## src/rtl/clk_div_monitor.sv

```systemverilog
// In-system checker for a clock divided from clk: measures each rise-to-rise period and its
// high time, locks after LOCK_CNT consecutive periods of EXP_DIV, and flags sticky faults.
module clk_div_monitor #(
    parameter int unsigned CNT_W    = 8,
    parameter int unsigned EXP_DIV  = 4,
    parameter int unsigned LOCK_CNT = 3
) (
    input  logic             clk,
    input  logic             rst,
    input  logic             en,
    input  logic             div_in,
    output logic [CNT_W-1:0] period,
    output logic [CNT_W-1:0] high_time,
    output logic             period_vld,
    output logic             locked,
    output logic             err
);

    localparam int unsigned      MW     = $clog2(LOCK_CNT + 1);
    localparam logic [CNT_W-1:0] CntMax = '1;
    localparam logic [CNT_W-1:0] ExpV   = CNT_W'(EXP_DIV);
    localparam logic [MW-1:0]    LockV  = MW'(LOCK_CNT);

    typedef enum logic [2:0] {StIdle, StArm, StMeasure, StLocked, StFault} state_e;

    state_e           state_q, state_d;
    logic             d_q;
    logic [CNT_W-1:0] cnt_q, cnt_d;
    logic [CNT_W-1:0] hcnt_q, hcnt_d;
    logic [CNT_W-1:0] period_q, period_d;
    logic [CNT_W-1:0] high_q, high_d;
    logic             vld_q, vld_d;
    logic             locked_q, locked_d;
    logic             err_q, err_d;
    logic [MW-1:0]    match_q, match_d;

    logic rise;
    logic timeout;
    logic cnt_ok;

    // div_in is synchronous to clk, so no synchronizer ahead of the edge detector.
    assign rise    = div_in & ~d_q;
    assign timeout = (cnt_q == CntMax);
    assign cnt_ok  = (cnt_q == ExpV);

    always_comb begin
        state_d  = state_q;
        cnt_d    = cnt_q;
        hcnt_d   = hcnt_q;
        period_d = period_q;
        high_d   = high_q;
        vld_d    = 1'b0;
        locked_d = locked_q;
        err_d    = err_q;
        match_d  = match_q;

        if (state_q inside {StArm, StMeasure, StLocked}) begin
            if (rise) begin
                cnt_d  = CNT_W'(1);
                hcnt_d = CNT_W'(1);
            end else begin
                if (!timeout) begin
                    cnt_d = cnt_q + 1'b1;
                end
                if (div_in && (hcnt_q != CntMax)) begin
                    hcnt_d = hcnt_q + 1'b1;
                end
            end
        end

        if ((state_q inside {StMeasure, StLocked}) && rise) begin
            period_d = cnt_q;
            high_d   = hcnt_q;
            vld_d    = 1'b1;
        end

        unique case (state_q)
            StIdle: begin
                cnt_d  = '0;
                hcnt_d = '0;
                if (en) begin
                    state_d = StArm;
                end
            end
            StArm: begin
                if (rise) begin
                    state_d = StMeasure;
                end else if (timeout) begin
                    state_d  = StFault;
                    err_d    = 1'b1;
                    locked_d = 1'b0;
                end
            end
            StMeasure: begin
                // A rise coinciding with saturation is a (mismatching) period, not a timeout.
                if (rise) begin
                    if (!cnt_ok) begin
                        match_d = '0;
                    end else if (match_q == LockV - 1'b1) begin
                        match_d  = LockV;
                        state_d  = StLocked;
                        locked_d = 1'b1;
                    end else begin
                        match_d = match_q + 1'b1;
                    end
                end else if (timeout) begin
                    state_d  = StFault;
                    err_d    = 1'b1;
                    locked_d = 1'b0;
                end
            end
            StLocked: begin
                if (rise ? !cnt_ok : timeout) begin
                    state_d  = StFault;
                    err_d    = 1'b1;
                    locked_d = 1'b0;
                end
            end
            StFault: begin
            end
            default: begin
                state_d = StIdle;
            end
        endcase

        if (!en) begin
            state_d  = StIdle;
            cnt_d    = '0;
            hcnt_d   = '0;
            period_d = period_q;
            high_d   = high_q;
            vld_d    = 1'b0;
            locked_d = 1'b0;
            err_d    = 1'b0;
            match_d  = '0;
        end
    end

    always_ff @(posedge clk) begin
        if (!rst) begin
            state_q  <= StIdle;
            d_q      <= 1'b0;
            cnt_q    <= '0;
            hcnt_q   <= '0;
            period_q <= '0;
            high_q   <= '0;
            vld_q    <= 1'b0;
            locked_q <= 1'b0;
            err_q    <= 1'b0;
            match_q  <= '0;
        end else begin
            state_q  <= state_d;
            d_q      <= div_in;
            cnt_q    <= cnt_d;
            hcnt_q   <= hcnt_d;
            period_q <= period_d;
            high_q   <= high_d;
            vld_q    <= vld_d;
            locked_q <= locked_d;
            err_q    <= err_d;
            match_q  <= match_d;
        end
    end

    assign period     = period_q;
    assign high_time  = high_q;
    assign period_vld = vld_q;
    assign locked     = locked_q;
    assign err        = err_q;

endmodule

```

## config.mk

```make
export PLATFORM = asap7
export DESIGN_NAME = clk_div_monitor
export DESIGN_NICKNAME = d
export VERILOG_FILES = /design/src/rtl/clk_div_monitor.sv
export SDC_FILE = /design/constraint.sdc
export NUM_CORES = 1
export LEC_CHECK = 0
export BUFFER_PORTS_ARGS = -buffer_cell BUFx2_ASAP7_75t_R
export CORE_MARGIN = 1
export CORE_UTILIZATION = 52
export CORNER = TC
export DETAILED_ROUTE_END_ITERATION = 8
export PLACE_DENSITY = 0.71
export RECOVER_POWER = 100
export SYNTH_ARGS = -nofsm -noshare
export SYNTH_HDL_FRONTEND = slang
export SYNTH_SLANG_ARGS = --single-unit
```

## constraint.sdc

```tcl
# times in ps, capacitances in fF
create_clock -name clk -period 570 [get_ports clk]
set_clock_uncertainty 15 [all_clocks]
set_input_delay 114 -clock clk [delete_from_list [all_inputs] [get_ports clk]]
set_output_delay 114 -clock clk [all_outputs]
set_load 0.5 [all_outputs]
```

==> flow_summary.json, run 1 <==
{
  "outcome": "completed",
  "cts_resized": 0,
  "clock_latency_ps": 55,
  "fin_nets": 264,
  "finalCriticalPeriod_ps": 326,
  "critPathLaunchType": "primary input",
  "yosysTopAreaCell": "DFFHQNx1",
  "final_cell_mix": "INVx1, DFFHQNx1, BUFx2, AO21x1, OA211x2",
  "cp_data_arrival_time_ps": 353,
  "reg2reg_slack_ps": 245,
  "yosysTopAreaCellShare_pct": 40.9,
  "reg2reg_from": "cnt_q[5]",
  "min-delay-start": "err",
  "worstPathMaxFanout": 21,
  "postSynthNetCount": 243,
  "grtUsageTotal_pct": 7.14,
  "root_buffer": "BUFx2",
  "globalplace.congestion": 0.549,
  "synth_area_sq_um": 29.2,
  "mostFrequentLayoutCell": "INVx1",
  "holdPathEnd": "err",
  "synth_area_leaders": "DFFHQNx1, OA211x2, AO21x1",
  "grt_max_degree": 24,
  "route.m3.wl_microns": 219,
  "hold_path.class": "flip-flop to flip-flop",
  "fmax_mhz": 3060,
  "drive_gt1_share_pct": 33.0,
  "grt_pass1_wl_microns": 831,
  "cts_sinks": 41,
  "initial_core_util_pct": 53.8,
  "ios": 23,
  "setup_ws_ps": 244,
  "cts_max_level": 2,
  "grt-ovfl-total": 0,
  "worst_pin_slew_ps": 110,
  "critical_path_class": "primary input to flip-flop",
  "rsz0062_at_grt": "false",
  "p_per_area_nw_per_um2": 5110,
  "slowest_delay_ps": 69,
  "syn_avg_cell_area_sq_um": 0.122,
  "cts_made_buffers": 5,
  "synth.ff_latch_count": 41,
  "rows": 27,
  "post-cts-setup-buffers": 0,
  "wl_microns": 487,
  "relSlewSlack_pct": 65.8,
  "report.power.total_uw": 167,
  "path_delay_family": "simple AND/OR/NAND/NOR gates",
  "ant_nets": 0,
  "drt-m2-wl_microns": 216,
  "die_area_sq_um": 90.2,
  "cts_hold_buffers": 0,
  "drc_errors": 0,
  "synth_cell_type_count": 26,
  "vias": 2068,
  "worst-endpoint-required_ps": 597,
  "area_growth_pct": 11.9,
  "dp_slack_ps": 200,
  "ys_seq_area_share_pct": 40.9,
  "critPathCaptureType": "flip-flop",
  "core-area_sq_um": 54.3,
  "clockBufferDepth": 2,
  "n_antenna_cell": 0,
  "port_buffers": 22,
  "hold_viol_final": 0,
  "clk_pin_slew_ps": 38,
  "synth_warnings": 1,
  "wl_m4_microns": 39,
  "crit_path_frequent_cell": "BUFx2",
  "post-route-period-util_pct": 57.3,
  "hold_path_depth": 1,
  "die_x_microns": 9.50,
  "synthCells": 239,
  "maxCapViolCount": 0,
  "vias_per_cell": 6.57,
  "crit_slowest_cell": "NAND2x1",
  "dr.pass1.iters": 3,
  "final.setup.tns_ps": 0,
  "rr_endpoint": "locked",
  "drtIter0Drc": 22,
  "cp.buffers_inverters": 2,
  "ir_worst_vdd_uv": 1580,
  "wl_per_cell_microns": 1.55,
  "leakage_uw": 0.0320,
  "die_h_microns": 9.50,
  "slew_violations": 0,
  "dp_hpwl_microns": 348,
  "cts_tree": "built",
  "grt_pass1_vias": 1861,
  "cp_cell_sequence": "BUFx2 -> AND2x2 -> AND3x1 -> BUFx2 -> NAND2x1 -> OA211x2",
  "setup_viol": 0,
  "rr_worst_depth": 6
}
==> how the worst max path moves through the flow <==
stage	from	endpoint	cells past startpoint
6_report	div_in	period[3]	6
5_1_grt	div_in	period[6]	6
4_1_cts	hcnt_q[1]	hcnt_q[0]	6
3_5_place_dp	div_in	period[3]	6
3_3_place_gp	div_in	period[3]	6
2_1_floorplan	div_in	period[1]	6
==> layout make-up <==
type	count	area [sq um]
fillers	306	21.6
flip-flops and latches	41	12.0
well taps	54	1.57
repair buffers	23	1.68
inverters	43	1.88
multi-input cells	146	14.4
clock buffers	8	1.21
==> cell families (layout without fill, tap and decap cells) <==
logic type / after synthesis / after routing / share of synthesized area (%)
XOR/XNOR: 1 / 1 / 0.548
AO/OA/AOI/OAI: 72 / 72 / 26.0
AND/OR/NAND/NOR: 73 / 73 / 23.7
buffers and inverters: 52 / 74 / 8.92
flip-flops: 41 / 41 / 40.9
==> registers in the layout (all words and copies together), names as in the netlist <==
name,flops
cnt_q,8
d_q,1
err,1
hcnt_q,8
high_time,8
locked,1
match_q,2
period,8
period_vld,1
state_q,3
==> Yosys cell counts, drive strengths merged <==
cell type   n
AND5        1
NOR3        1
DFFHQN     41
OR2         3
NOR2       14
INV        43
XNOR2       1
NAND2      11
AOI21       5
BUF         9
AOI22       1
AND2       10
OAI21       2
AOI221      1
OA21       15
AND3       17
AND4        4
OR3         7
OR4         5
AO21       24
OA211      24
==> stage by stage <==
step	cell area (sq um)	cells	hold WS, ps	utilization [%]
floorplan	29.2	239	37.1	-
global placement	31.8	307	39.0	58.5
detailed placement	31.8	307	40.0	58.5
CTS	33.0	315	39.4	60.7
global route	32.7	315	42.3	60.3
finish	32.7	315	39.6	60.3
==> report_power, final <==
group / internal (uW) / switching, uW
logic: 4.15 / 6.49
registers: 85.2 / 1.07
clock network: 40.9 / 29.3
total: 130 / 36.9
==> per-layer routing <==
layer	GRT usage, %	vias to the layer above	part of all wire [%]
M7	0	-	0
M6	0	0	0
M5	2.21	0	2.3
M4	2.34	14	8.0
M3	12.9	89	45
M2	17.4	1114	44
M1	-	851	-
Power figures use the tool's default switching activity.
==> run 2, diff against run 1 <==
==> constraint.sdc (replaced) <==
# times in ps, capacitances in fF
create_clock -name clk -period 305 [get_ports clk]
set_clock_uncertainty 15 [all_clocks]
set_input_delay 61 -clock clk [delete_from_list [all_inputs] [get_ports clk]]
set_output_delay 61 -clock clk [all_outputs]
set_load 0.5 [all_outputs]
==> run 2 against run 1 <==
  * Register-to-register slack got worse by 240 ps
  * Critical path depth rose by 1
  * Die area did not move
  * Non-clock buffer count rose by 21
  * Sequential power rose by 85%
  * Critical endpoint is now cnt_q[6]
==> flow_summary.json, run 2 (synthesized netlist as in run 1, its figures left out) <==
{
  "cp.buffers_inverters": 1,
  "worst-endpoint-required_ps": 333,
  "grt_pass1_vias": 1962,
  "ir_worst_vdd_uv": 2170,
  "leakage_uw": 0.0353,
  "drc_errors": 0,
  "fmax_mhz": 3370,
  "rows": 27,
  "cts_tree": "built",
  "final_cell_mix": "INVx1, DFFHQNx1, BUFx2, AO21x1, OA211x2",
  "dpl-instance-area_sq_um": 33.4,
  "outcome": "completed",
  "grtUsageTotal_pct": 7.22,
  "power.share.clock_pct": 31.3,
  "worstPathMaxFanout": 4,
  "p_seq_share_pct": 59.5,
  "cts_sinks": 41,
  "setup_ws_ps": 8.56,
  "setup_viol": 0,
  "drtIter0Drc": 35,
  "cts_made_buffers": 5,
  "area_growth_pct": 17.4,
  "hold_path.class": "primary input to flip-flop",
  "dp_hpwl_microns": 367,
  "p_sw_uw": 67.6,
  "die_area_sq_um": 90.2,
  "root_buffer": "BUFx2",
  "critical_path_class": "flip-flop to flip-flop",
  "vias": 2117,
  "cp.depth": 7,
  "slew_violations": 0,
  "drive_gt1_share_pct": 38.4,
  "fin_nets": 285,
  "design_area_sq_um": 34.3,
  "cp_data_arrival_time_ps": 324,
  "grt_max_degree": 23,
  "mostFrequentLayoutCell": "INVx1",
  "globalplace.congestion": 0.518,
  "finalCriticalPeriod_ps": 296,
  "path_delay_family": "simple AND/OR/NAND/NOR gates",
  "slowest_delay_ps": 60,
  "cts_hold_buffers": 0,
  "wl_microns": 506,
  "dr.pass1.iters": 2,
  "crit_path_frequent_cell": "OR3x2",
  "dp_slack_ps": -2.02,
  "clk_pin_slew_ps": 37,
  "final-instance-count-excl-fill": 335,
  "port_buffers": 22,
  "crit_slowest_cell": "DFFHQNx1",
  "ios": 23,
  "die_h_microns": 9.50,
  "ant_nets": 0,
  "cts_max_level": 2,
  "worst_pin_slew_ps": 110,
  "critPathLaunchType": "flip-flop",
  "placedCellCount": 325,
  "cp_cell_sequence": "BUFx3 -> OR4x1 -> OR3x2 -> NAND2x1 -> OR3x2 -> OR3x1 -> AND3x1",
  "post-route-period-util_pct": 97.2,
  "n_antenna_cell": 0,
  "grt_pass1_wl_microns": 840,
  "final.setup.tns_ps": 0,
  "grt-ovfl-total": 0,
  "vias_per_cell": 6.32,
  "p_sw_share_pct": 25.1,
  "wl_per_cell_microns": 1.51,
  "maxCapViolCount": 0,
  "relSlewSlack_pct": 65.5,
  "clockBufferDepth": 2,
  "critPathCaptureType": "flip-flop",
  "die_x_microns": 9.50,
  "internal-power_uw": 202,
  "initial_core_util_pct": 53.8,
  "clock_latency_ps": 54,
  "p_per_area_nw_per_um2": 7840,
  "hold_viol_final": 0,
  "core-area_sq_um": 54.3,
  "rr_worst_depth": 7,
  "n_fill_cell": 326,
  "hold_path_depth": 2,
  "pwr-share-comb_pct": 9.1
}
[run 2: cell count changes in the layout (fill, tap and decap cells not counted), moves of 2 or more]
cell | before | now
AND2x2 | 10 | 8
BUFx3 | 0 | 18
BUFx2 | 28 | 30
AND2x4 | 0 | 2
[run 2: per-stage QoR]
step / total power, uW / util (%) / hold WS [ps]
final: 269 / 63.2 / 9.94
after global routing: 275 / 63.2 / 7.89
after CTS: 270 / 62.7 / 8.53
after detailed placement: 192 / 61.4 / 40.2
after global placement: 192 / 61.4 / 39.0
after floorplan: 186 / - / 37.1
[run 2: layout make-up]
class | count | area (sq um) | area share [%]
Clock buffer | 6 | 0.569 | 1.66
Clock inverter | 1 | 0.0729 | 0.212
Inverter | 43 | 1.88 | 5.48
Multi-Input combinational cell | 146 | 14.7 | 42.9
Sequential cell | 41 | 12.0 | 34.8
Tap cell | 54 | 1.57 | 4.59
Timing Repair Buffer | 44 | 3.54 | 10.3
[run 2: metal layers]
layer  track usage, %  wire, microns  vias to the layer above
M4               2.53             44                       11
M1                  -              -                      892
M6                  0              0                        0
M5               2.06             10                        0
M2               17.1            221                     1121
M3               13.5            229                       93
M7                  0              0                        -
[run 2: power groups by stage]
stage | clock network [uW] | registers (uW) | logic [uW]
3_5_place_dp | 0 | 168 | 24.4
4_1_cts | 85.4 | 160 | 24.6
2_1_floorplan | 0 | 168 | 18.2
3_3_place_gp | 0 | 168 | 24.3
5_1_grt | 89.2 | 160 | 25.7
6_report | 84.4 | 160 | 24.6
[run 2: worst paths after layout]
check,start,slack [ps],to
max reg2reg,cnt_q[3],9,cnt_q[6]
min reg2reg,err,40,err
max,cnt_q[3],9,cnt_q[6]
min,en,10,match_q[0]
[run 2: repair_timing]
| item | in CTS | in global routing |
|---|---|---|
| setup buffers | 1 | 2 |
| setup endpoints to repair | 4 | 5 |
| pin swaps | 2 | 3 |
| gates resized for setup | 0 | 2 |
[run 2: worst register-to-register path, stage by stage, from the launching register on]
cell      delay, ps
DFFHQNx1         60
BUFx3            26
OR4x1            42
OR3x2            42
NAND2x1          22
OR3x2            29
OR3x1            24
AND3x1           26
==> run 3, diff against run 2 <==
--- a/config.mk
+++ b/config.mk
@@ -6,7 +6,6 @@
 export NUM_CORES = 1
 export LEC_CHECK = 0
 export BUFFER_PORTS_ARGS = -buffer_cell BUFx2_ASAP7_75t_R
-export CORE_MARGIN = 1
 export CORE_UTILIZATION = 52
 export CORNER = TC
 export DETAILED_ROUTE_END_ITERATION = 8
==> constraint.sdc (replaced) <==
# times in ps, capacitances in fF
create_clock -name clk -period 380 [get_ports clk]
set_clock_uncertainty 15 [all_clocks]
set_input_delay 76 -clock clk [delete_from_list [all_inputs] [get_ports clk]]
set_output_delay 76 -clock clk [all_outputs]
set_load 0.5 [all_outputs]
==> run 3 against run 2 <==
  * Flip-flop and latch count is the same
  * Sequential power shrank 19%
  * Cell count shrank 5.4%
  * Die area is the same
  * Maximum frequency shrank 9.1%
  * Wire length shrank 3.0%
  * Register-to-register slack gained 45 ps
  * Hold slack gained 21 ps
  * Clock power shrank 21%
  * Critical endpoint is now locked
  * Critical path depth shrank 1
==> flow_summary.json, run 3 (synthesized netlist as in run 1, its figures left out) <==
{
  "outcome": "completed",
  "clk_pin_slew_ps": 38,
  "finalCriticalPeriod_ps": 326,
  "drive_gt1_share_pct": 33.5,
  "p_sw_uw": 52.9,
  "p_seq_share_pct": 60.5,
  "rows": 27,
  "crit_path_frequent_cell": "AND4x1",
  "post-cts-setup-buffers": 0,
  "n_antenna_cell": 0,
  "die_x_microns": 9.50,
  "cts_made_buffers": 5,
  "cts_tree": "built",
  "vias_per_cell": 6.38,
  "worst-endpoint-required_ps": 407,
  "drc_errors": 0,
  "cp_cell_sequence": "AND4x1 -> AND5x1 -> OR3x1 -> AND4x1 -> OA21x2 -> OA211x2",
  "cts_resized": 0,
  "wl_microns": 491,
  "placedCellCount": 310,
  "reg2reg_slack_ps": 54,
  "p_per_area_nw_per_um2": 6580,
  "clock_latency_ps": 54,
  "wl_m4_microns": 41,
  "ios": 23,
  "fmax_mhz": 3070,
  "fin_nets": 267,
  "vias": 2024,
  "rsz0062_at_grt": "false",
  "route.m3.wl_microns": 218,
  "critPathCaptureType": "flip-flop",
  "leakage_uw": 0.0315,
  "post-route-period-util_pct": 85.9,
  "drtIter0Drc": 71,
  "slowest_delay_ps": 74,
  "maxCapViolCount": 0,
  "grt_pass1_vias": 1864,
  "wl_per_cell_microns": 1.55,
  "cts_hold_buffers": 0,
  "path_delay_family": "simple AND/OR/NAND/NOR gates",
  "globalplace.congestion": 0.512,
  "grt_max_degree": 24,
  "setup_viol": 0,
  "ant_nets": 0,
  "final-instance-count-excl-fill": 317,
  "power.share.clock_pct": 31.3,
  "critical_path_class": "flip-flop to flip-flop",
  "core-area_sq_um": 54.3,
  "crit_slowest_cell": "DFFHQNx1",
  "final.setup.tns_ps": 0,
  "grt-ovfl-total": 0,
  "cts_sinks": 41,
  "cp_data_arrival_time_ps": 354,
  "slew_violations": 0,
  "ir_worst_vdd_uv": 1770,
  "worst_pin_slew_ps": 103,
  "port_buffers": 22,
  "hold_path.class": "primary input to flip-flop",
  "final_cell_mix": "INVx1, DFFHQNx1, BUFx2, AO21x1, OA211x2",
  "relSlewSlack_pct": 68.0,
  "grt_pass1_wl_microns": 823,
  "pwr-share-comb_pct": 8.2,
  "cts_max_level": 2,
  "worstPathMaxFanout": 6,
  "critPathLaunchType": "flip-flop",
  "dr.pass1.iters": 3,
  "mostFrequentLayoutCell": "INVx1",
  "drt-m2-wl_microns": 220,
  "initial_core_util_pct": 53.8,
  "clockBufferDepth": 2,
  "die_h_microns": 9.50,
  "area_growth_pct": 10.9,
  "cp.buffers_inverters": 0,
  "internal-power_uw": 160,
  "root_buffer": "BUFx2",
  "grtUsageTotal_pct": 6.99,
  "hold_viol_final": 0,
  "p_sw_share_pct": 24.8,
  "die_area_sq_um": 90.2,
  "dp_hpwl_microns": 349
}
run 3: power by group through the flow:
| stage | sequential, uW | combinational [uW] | clock, uW |
|---|---|---|---|
| 2_1_floorplan | 135 | 14.6 | 0 |
| 3_3_place_gp | 135 | 17.7 | 0 |
| 3_5_place_dp | 135 | 17.7 | 0 |
| 4_1_cts | 129 | 17.8 | 67.7 |
| 5_1_grt | 129 | 18.4 | 70.8 |
| 6_report | 129 | 17.5 | 66.8 |
run 3: worst paths after layout:
kind	start	cells after the start	endpoint
setup reg to reg	cnt_q[5]	6	locked
setup / recovery	cnt_q[5]	6	locked
hold reg to reg	err	1	err
hold / removal	div_in	2	d_q
run 3: per-stage QoR:
step	setup WS, ps	instance area, sq um	hold WS [ps]	total power [uW]	utilization (%)
5_1_grt	46.3	32.4	27.9	218	59.7
3_3_place_gp	70.4	32.0	39.2	153	59.0
4_1_cts	66.1	32.7	29.5	215	60.2
6_report	53.8	32.4	30.7	213	59.7
2_1_floorplan	79.8	29.2	37.1	149	-
3_5_place_dp	66.2	32.0	40.4	153	59.0
run 3: layout make-up:
cell class | count | area [sq um]
Timing Repair Buffer | 26 | 1.94
Sequential cell | 41 | 12.0
Fill cell | 329 | 21.9
Clock buffer | 6 | 0.569
Multi-Input combinational cell | 146 | 14.4
Tap cell | 54 | 1.57
Clock inverter | 1 | 0.0729
Inverter | 43 | 1.88
run 3: per-layer routing:
layer	global-route usage (%)	share of wire, %
M7	0	0
M6	0	0
M5	1.87	2.0
M4	2.34	8.4
M3	12.7	44
M2	17.2	45
